$ cat config.mk
export PLATFORM = ihp-sg13g2
export DESIGN_NAME = spi_word_target
export DESIGN_NICKNAME = d
export VERILOG_FILES = /design/src/rtl/spi_word_target.sv
export SDC_FILE = /design/constraint.sdc
export NUM_CORES = 1
export LEC_CHECK = 0
export BUFFER_PORTS_ARGS = -buffer_cell sg13g2_buf_2
export CORE_MARGIN = 24
export CORE_UTILIZATION = 45
export DETAILED_ROUTE_END_ITERATION = 16
export PLACE_DENSITY = 0.7
export RECOVER_POWER = 100
export REMOVE_ABC_BUFFERS = 1
export SLEW_MARGIN = 20
export SYNTH_ARGS = -nofsm -noshare
export SYNTH_HDL_FRONTEND = slang
export SYNTH_SLANG_ARGS = --single-unit
$ cat constraint.sdc
create_clock -name clk -period 1.7 [get_ports clk]
set_clock_uncertainty 0.2 [all_clocks]
set_input_delay 0.17 -clock clk [delete_from_list [all_inputs] [get_ports clk]]
set_output_delay 0.17 -clock clk [all_outputs]
set_load 0.05 [all_outputs]
$ cat src/rtl/spi_word_target.sv
// SPI mode-0 target for 8-bit command / 16-bit address / 16-bit data frames,
// bridged to a single-cycle word-memory port. SPI pins are oversampled on clk.
module spi_word_target #(
  parameter int         SYNC_STAGES = 2,
  parameter logic [6:0] CMD_PREFIX  = 7'b0000001
) (
  input  logic        clk,
  input  logic        rst,
  input  logic        spi_cs_n,
  input  logic        spi_clk,
  input  logic        spi_mosi,
  output logic        spi_miso,
  output logic [15:0] mem_addr,
  output logic        mem_rd,
  input  logic [15:0] mem_rdata,
  output logic        mem_wr,
  output logic [15:0] mem_wdata,
  output logic        busy,
  output logic        cmd_err
);

  localparam logic [2:0] S_IDLE   = 3'd0;
  localparam logic [2:0] S_CMD    = 3'd1;
  localparam logic [2:0] S_ADDR   = 3'd2;
  localparam logic [2:0] S_RFETCH = 3'd3;
  localparam logic [2:0] S_RDATA  = 3'd4;
  localparam logic [2:0] S_WDATA  = 3'd5;
  localparam logic [2:0] S_IGNORE = 3'd6;

  logic [SYNC_STAGES-1:0] cs_sync_q, cs_sync_d, sclk_sync_q, sclk_sync_d;
  logic [SYNC_STAGES-1:0] mosi_sync_q, mosi_sync_d, fill_q, fill_d;
  logic        cs_n_d_q, sclk_d_q, armed_q, armed_d;
  logic [2:0]  state_q, state_d;
  logic [4:0]  cnt_q, cnt_d;
  logic [15:0] shreg_q, shreg_d, addr_q, addr_d, wdata_q, wdata_d;
  logic        rnw_q, rnw_d, miso_q, miso_d, rd_q, rd_d, wr_q, wr_d, err_q, err_d;
  logic        cs_n, sclk, mosi, rise, fall, cs_start, cs_end;

  assign cs_n = cs_sync_q[SYNC_STAGES-1];
  assign sclk = sclk_sync_q[SYNC_STAGES-1];
  assign mosi = mosi_sync_q[SYNC_STAGES-1];

  assign rise     = sclk & ~sclk_d_q;
  assign fall     = ~sclk & sclk_d_q;
  assign cs_start = armed_q & cs_n_d_q & ~cs_n;
  assign cs_end   = ~cs_n_d_q & cs_n;

  // fill marks when the synchroniser holds real pin samples rather than reset
  // values; a frame may only start after CS has genuinely been seen high.
  always_comb begin
    cs_sync_d   = {cs_sync_q[SYNC_STAGES-2:0], spi_cs_n};
    sclk_sync_d = {sclk_sync_q[SYNC_STAGES-2:0], spi_clk};
    mosi_sync_d = {mosi_sync_q[SYNC_STAGES-2:0], spi_mosi};
    fill_d      = {fill_q[SYNC_STAGES-2:0], 1'b1};
    armed_d     = armed_q | (fill_q[SYNC_STAGES-1] & cs_n);
  end

  always_comb begin
    state_d = state_q;
    cnt_d   = cnt_q;
    shreg_d = shreg_q;
    addr_d  = addr_q;
    wdata_d = wdata_q;
    rnw_d   = rnw_q;
    miso_d  = 1'b0;
    rd_d    = 1'b0;
    wr_d    = 1'b0;
    err_d   = 1'b0;
    case (state_q)
      S_IDLE: if (cs_start) begin
        state_d = S_CMD;
        cnt_d   = '0;
      end
      S_CMD: if (rise) begin
        shreg_d = {shreg_q[14:0], mosi};
        cnt_d   = cnt_q + 5'd1;
        if (cnt_q == 5'd7) begin
          cnt_d = '0;
          if (shreg_q[6:0] == CMD_PREFIX) begin
            rnw_d   = mosi;
            state_d = S_ADDR;
          end else begin
            err_d   = 1'b1;
            state_d = S_IGNORE;
          end
        end
      end
      S_ADDR: if (rise) begin
        addr_d[cnt_q[3:0]] = mosi;
        cnt_d = cnt_q + 5'd1;
        if (cnt_q == 5'd15) begin
          cnt_d   = '0;
          state_d = rnw_q ? S_RFETCH : S_WDATA;
          rd_d    = rnw_q;
        end
      end
      // cnt 0: strobe cycle; cnt 1: memory data is valid
      S_RFETCH: if (cnt_q == 5'd0) begin
        cnt_d = 5'd1;
      end else begin
        shreg_d = mem_rdata;
        cnt_d   = '0;
        state_d = S_RDATA;
      end
      S_RDATA: begin
        miso_d = miso_q;
        if (fall) begin
          miso_d  = shreg_q[0];
          shreg_d = {1'b0, shreg_q[15:1]};
          if (cnt_q != 5'd16) cnt_d = cnt_q + 5'd1;
        end
      end
      S_WDATA: if (cnt_q == 5'd16) begin
        cnt_d   = '0;
        state_d = S_IGNORE;
      end else if (rise) begin
        shreg_d = {mosi, shreg_q[15:1]};
        cnt_d   = cnt_q + 5'd1;
        if (cnt_q == 5'd15) begin
          wdata_d = {mosi, shreg_q[15:1]};
          wr_d    = 1'b1;
        end
      end
      S_IGNORE: ;
      default: begin
        state_d = S_IDLE;
        cnt_d   = '0;
      end
    endcase
    if (cs_end) begin
      state_d = S_IDLE;
      cnt_d   = '0;
      miso_d  = 1'b0;
      rd_d    = 1'b0;
      wr_d    = 1'b0;
      err_d   = 1'b0;
    end
  end

  always_ff @(posedge clk) begin
    if (rst) begin
      cs_sync_q   <= '1;
      sclk_sync_q <= '0;
      mosi_sync_q <= '0;
      fill_q      <= '0;
      armed_q     <= 1'b0;
      cs_n_d_q    <= 1'b1;
      sclk_d_q    <= 1'b0;
      state_q     <= S_IDLE;
      cnt_q       <= '0;
      shreg_q     <= '0;
      addr_q      <= '0;
      wdata_q     <= '0;
      rnw_q       <= 1'b0;
      miso_q      <= 1'b0;
      rd_q        <= 1'b0;
      wr_q        <= 1'b0;
      err_q       <= 1'b0;
    end else begin
      cs_sync_q   <= cs_sync_d;
      sclk_sync_q <= sclk_sync_d;
      mosi_sync_q <= mosi_sync_d;
      fill_q      <= fill_d;
      armed_q     <= armed_d;
      cs_n_d_q    <= cs_n;
      sclk_d_q    <= sclk;
      state_q     <= state_d;
      cnt_q       <= cnt_d;
      shreg_q     <= shreg_d;
      addr_q      <= addr_d;
      wdata_q     <= wdata_d;
      rnw_q       <= rnw_d;
      miso_q      <= miso_d;
      rd_q        <= rd_d;
      wr_q        <= wr_d;
      err_q       <= err_d;
    end
  end

  assign spi_miso  = miso_q;
  assign mem_addr  = addr_q;
  assign mem_rd    = rd_q;
  assign mem_wr    = wr_q;
  assign mem_wdata = wdata_q;
  assign cmd_err   = err_q;
  assign busy      = (state_q != S_IDLE);

endmodule

* Word-level counts from Yosys, hierarchy flattened
Cells that the tools add are included.
Word-level totals: latch bits 0, flip-flop bits (word level) 72, word-level logic and storage cells 115, output and inout bits 37, memories 0, memory bits (writable) 0, memory bits (read-only) 0
Cells by class: shift operators 0, $lt $le $gt $ge 2, equal/unequal tests 23, div/mod/pow operators 0, bitwise gates (word level) 21, multiplexer cells 33, reductions and logical operators 17, add/sub/neg operators 1, multipliers 0
Operator list (count):
- two-way mux 16 bit | 5
- case mux 16 bit (4 select lines) | 1
- two-way mux 5 bit | 9
- case mux 5 bit (7 select lines) | 1
- two-way mux 3 bit | 9
- inequality test 2 bit, second input constant | 11
- case mux 3 bit (6 select lines) | 1
- bitwise mux 16 bit | 1
- OR reduction 5 bit | 3
- NOT 1 bit | 14
- equality test 3 bit, second input constant | 3
- AND reduction 4 bit | 2
- AND reduction 8 bit | 1
- equality test 7 x 1 -> 1 bit, second input constant | 1
- AND reduction 7 bit | 1
- bitwise AND 1 bit | 6
- equality test 3 x 2 -> 1 bit, second input constant | 2
- AND reduction 6 bit | 1
- adder 5 x 1 -> 5 bit, second input constant | 1
- equality test 5 x 3 -> 1 bit, second input constant | 1
- equality test 5 x 4 -> 1 bit, second input constant | 1
- equality test 5 bit, second input constant | 1
- zero test 5 bit | 1
- < comparator 4 x 5 -> 1 bit, second input constant | 1
- other kinds (14) | 19

* Depth between registers and ports, before layout
word-level depth 5, gate-level depth with buffers 9, mapped depth without buffers 6

* Worst setup path after synthesis
OpenSTA, ideal clock, no wires.
path type register to register, start point register cnt_q[3], end point register shreg_q[2], arrival time 1128 ps, cell stages (with the launch flop) 10, clock period less this slack 1445 ps, data required time 1383 ps, path buffers 3, slack 255 ps, cell sequence dfrbpq_1 -> buf_16 -> nor4_2 -> and3_1 -> o21ai_1 -> and4_1 -> buf_8 -> buf_16 -> mux2_1 -> and2_1
Between the ends: longest elaborated chain between the ends 3
Ends and longest elaborated chain:
- start, declared | line 34 | logic [4:0] cnt_q, cnt_d;
- start signal, assigned | line 168 | cnt_q <= cnt_d;
- equality test 5 bit / zero test 5 bit (equally long branches) | line 113, 98
- inequality test 2 bit (no line)
- AND reduction 6 bit (no line) *
- end signal, assigned | line 169 | shreg_q <= shreg_d;
- end, declared | line 35 | logic [15:0] shreg_q, shreg_d, addr_q, addr_d, wdata_q, wdata_d;
Every way passes the cells marked *; elsewhere a longest branch is shown, timed or not. A chain may end at the register's enable or synchronous reset.

* Worst setup path after layout
start point register cnt_q[0], end point register shreg_q[13]
The elaborated chain is that of the path after synthesis.

==> flow_summary.json <==
{
  "worstPathArrival_ns": 1.62,
  "grt_pass1_vias": 3428,
  "hold_path_depth": 5,
  "routabilityCongestion": 0.517,
  "tns_ns": 0,
  "cp-end-kind": "register",
  "status": "finished with violations",
  "wirelength_um": 13700,
  "ios": 58,
  "grt_pass1_wl_um": 22000,
  "antenna_found_initial": 0,
  "drc": 0,
  "post-route-period-util_pct": 94.0,
  "grt.total_usage_pct": 6.30,
  "synthFlopType": "dfrbpq_1",
  "first_pass_iters": 4,
  "grt_max_degree": 17,
  "dp_hpwl_um": 10700,
  "start_util_pct": 46.6,
  "cts_tree": "built",
  "placed_cell_area_um2": 8060,
  "seqCellArea_um2": 3530,
  "powerDensity_nw_per_um2": 428,
  "floorplan.die_area_um2": 29900,
  "post_drt_wl_per_cell_um": 22.2,
  "worst_ir_drop_vdd_mv": 9.30,
  "hp-class": "input port to register",
  "multi_input_area_um2": 2940,
  "syn_area_um2": 7030,
  "required_ns": 1.72,
  "drt-vias-per-instance": 5.36,
  "synth-seq-area-share_pct": 50.1,
  "avgSynthCellArea_um2": 16.6,
  "clkLatencyLatePin_ns": 0.34,
  "postLayoutCellArea_um2": 8730,
  "finalCriticalPeriod_ns": 1.60,
  "rr_worst_depth": 7,
  "violations": "fanout limit",
  "cp_num_buf_inv": 1,
  "num_vias": 3313,
  "die_y_um": 173,
  "overflow": 0,
  "layout-drive-gt1-share_pct": 7.77,
  "wl_metal2_um": 7170,
  "synth-seq-cells": 72,
  "dp_cells": 570,
  "slew_headroom_pct": 90.0,
  "n_antenna_cell": 0,
  "cts_root_buf": "buf_4",
  "worstSetupStartpointType": "register",
  "ys_warn_count": 1,
  "final_antenna_net_count": 0,
  "cap_violations": 0,
  "numCtsBuffers": 17,
  "drv_fanout": 1,
  "critPathMaxStageDelay_ns": 0.25,
  "power_mw": 3.74,
  "crit_path_top_delay_cell": "dfrbpq_1",
  "hold_viol_final": 0,
  "worstMarginPinSlew_ns": 0.250,
  "worstPathMaxFanout": 8,
  "p_leak_nw": 434,
  "finalSetupViolCount": 0,
  "syn_inst": 423,
  "die_w_um": 173,
  "wl_metal3_um": 6120,
  "cts_num_sinks": 72,
  "worstSetupPathType": "register to register",
  "holdPathEnd": "shreg_q[13]$_SDFFE_PP0P_",
  "final_max_slew_viol_count": 0,
  "regToRegStartpoint": "cnt_q[0]$_SDFFE_PP0P_",
  "ys_types": 33,
  "num_rows": 32,
  "htreeDepth": 4,
  "wl_metal4_um": 399,
  "reg2reg_slack_ns": 0.10,
  "r2r_end": "shreg_q[13]$_SDFFE_PP0P_",
  "io_buffer_count": 57,
  "fmax_ghz": 0.626,
  "crit_family": "simple AND/OR/NAND/NOR gates",
  "tapCellCount": 0,
  "area_delta_synth_final_pct": 24.1,
  "rsz0062_at_grt": "no",
  "stdcell_count": 618,
  "hp-start": "mem_rdata[13]",
  "fillers": 859,
  "clk_pin_slew_ns": 0.03,
  "cts_buffer_depth": 2,
  "critical_path.cell_chain": "nor4_2 > and3_1 > o21ai_1 > and4_1 > buf_1 > mux2_1 > and2_1",
  "core_area_um2": 15100,
  "layout.nets": 633,
  "drt_iter0_markers": 134
}
-- how the worst max path moves through the flow --
stage | cells past startpoint | startpoint | end
floorplan | 4 | state_q[2]$_SDFFE_PP0P_ | mem_wdata[0]$_SDFFE_PP0P_
global placement | 6 | cnt_q[0]$_SDFFE_PP0P_ | mem_wdata[10]$_SDFFE_PP0P_
detailed placement | 6 | cnt_q[0]$_SDFFE_PP0P_ | mem_wdata[8]$_SDFFE_PP0P_
CTS | 6 | cnt_q[0]$_SDFFE_PP0P_ | mem_wdata[8]$_SDFFE_PP0P_
global route | 7 | cnt_q[1]$_SDFFE_PP0P_ | state_q[2]$_SDFFE_PP0P_
finish | 7 | cnt_q[0]$_SDFFE_PP0P_ | shreg_q[13]$_SDFFE_PP0P_
-- power by group --
part	internal (mW)	switching (mW)
sequential	2.30	0.0119
clock	0.723	0.467
combinational	0.107	0.125
total	3.13	0.603
-- routing by layer --
layer,vias up,part of all wire (%),GRT usage (%)
Metal1,1815,-,-
Metal2,1415,52,15.4
Metal3,79,45,10.3
Metal4,4,2.9,0
Metal5,-,0.21,0
-- flip-flops by register name (all words and copies together) (netlist names), 2 cells and up --
register and flops:
state_q 3, shreg_q 16, mem_addr 16, sclk_sync_q 2, cs_sync_q 2, mosi_sync_q 2
mem_wdata 16, fill_q 2, cnt_q 5
-- through the flow --
stage	hold slack [ns]	utilization [%]	worst slack (ns)
2_1_floorplan	0.0227	-	-0.0856
3_3_place_gp	0.0484	53.4	0.0546
3_5_place_dp	0.0585	53.4	0.0745
4_1_cts	0.00113	57.8	0.0463
5_1_grt	0.00388	57.8	0.00648
6_report	0.0197	57.8	0.102
-- cells by family (layout without fill, tap and decap cells) --
| family | after synthesis | count (layout) | synth area share, % |
|---|---|---|---|
| simple gates | 179 | 179 | 23.0 |
| compound gates | 90 | 90 | 12.4 |
| flops | 72 | 72 | 50.1 |
| buf+inv | 55 | 179 | 7.64 |
| mux | 26 | 26 | 6.71 |
| other cells | 1 | 72 | 0.103 |
-- area by class of cell --
cell class	count	area share, %
clock buffers	17	4.49
clock inverters	8	0.499
inverters	26	1.62
multi-input cells	295	33.6
flip-flops and latches	72	40.4
tie cells	72	5.99
repair buffers	128	13.4
-- tightest hold or removal path, delay by kind of cell --
kind	cells	cell delay, ns
buffers and inverters	1	0.05
multiplexers	1	0.09
AO/OA/AOI/OAI	2	0.10
AND/OR/NAND/NOR	1	0.08
-- repair_timing --
item                                    in CTS  in global routing
hold buffers                                14                  3
setup buffers                                0                  6
resized for setup                            0                  1
endpoints found under the setup margin       0                 19
hold endpoints to repair                    15                  3
-- layout by cell type, fill, tap and decap left out, types with 7 or more instances in the layout --
master         netlist  layout
a21oi_1             39      39
a22oi_1             18      18
and2_1              28      28
buf_1               13      84
buf_2                7      24
buf_8                5      18
dfrbpq_1            72      72
dlygate4sd3_1        0      17
inv_1               26      34
mux2_1              26      26
nand2_1             61      61
nand2b_1             9       9
nand3_1             18      18
nor2_1              14      14
nor2b_1             10      11
o21ai_1             28      28
or2_1                7       7
tiehi                1      72
-- synthesized netlist by cell type (all sizes together) (7+ instances only) --
cell     n  area share, %
nor2b   11            1.5
nor3     7            1.0
dfrbpq  72             50
nand3   18            2.3
nand2b   9            1.2
o21ai   28            3.6
nand2   61            6.3
a22oi   18            2.8
inv     26            2.0
mux2    26            6.7
buf     29            5.6
or2      7           0.90
and2    28            3.6
nor2    16            1.8
a21oi   39            5.0
(Power assumes the default switching activity.)
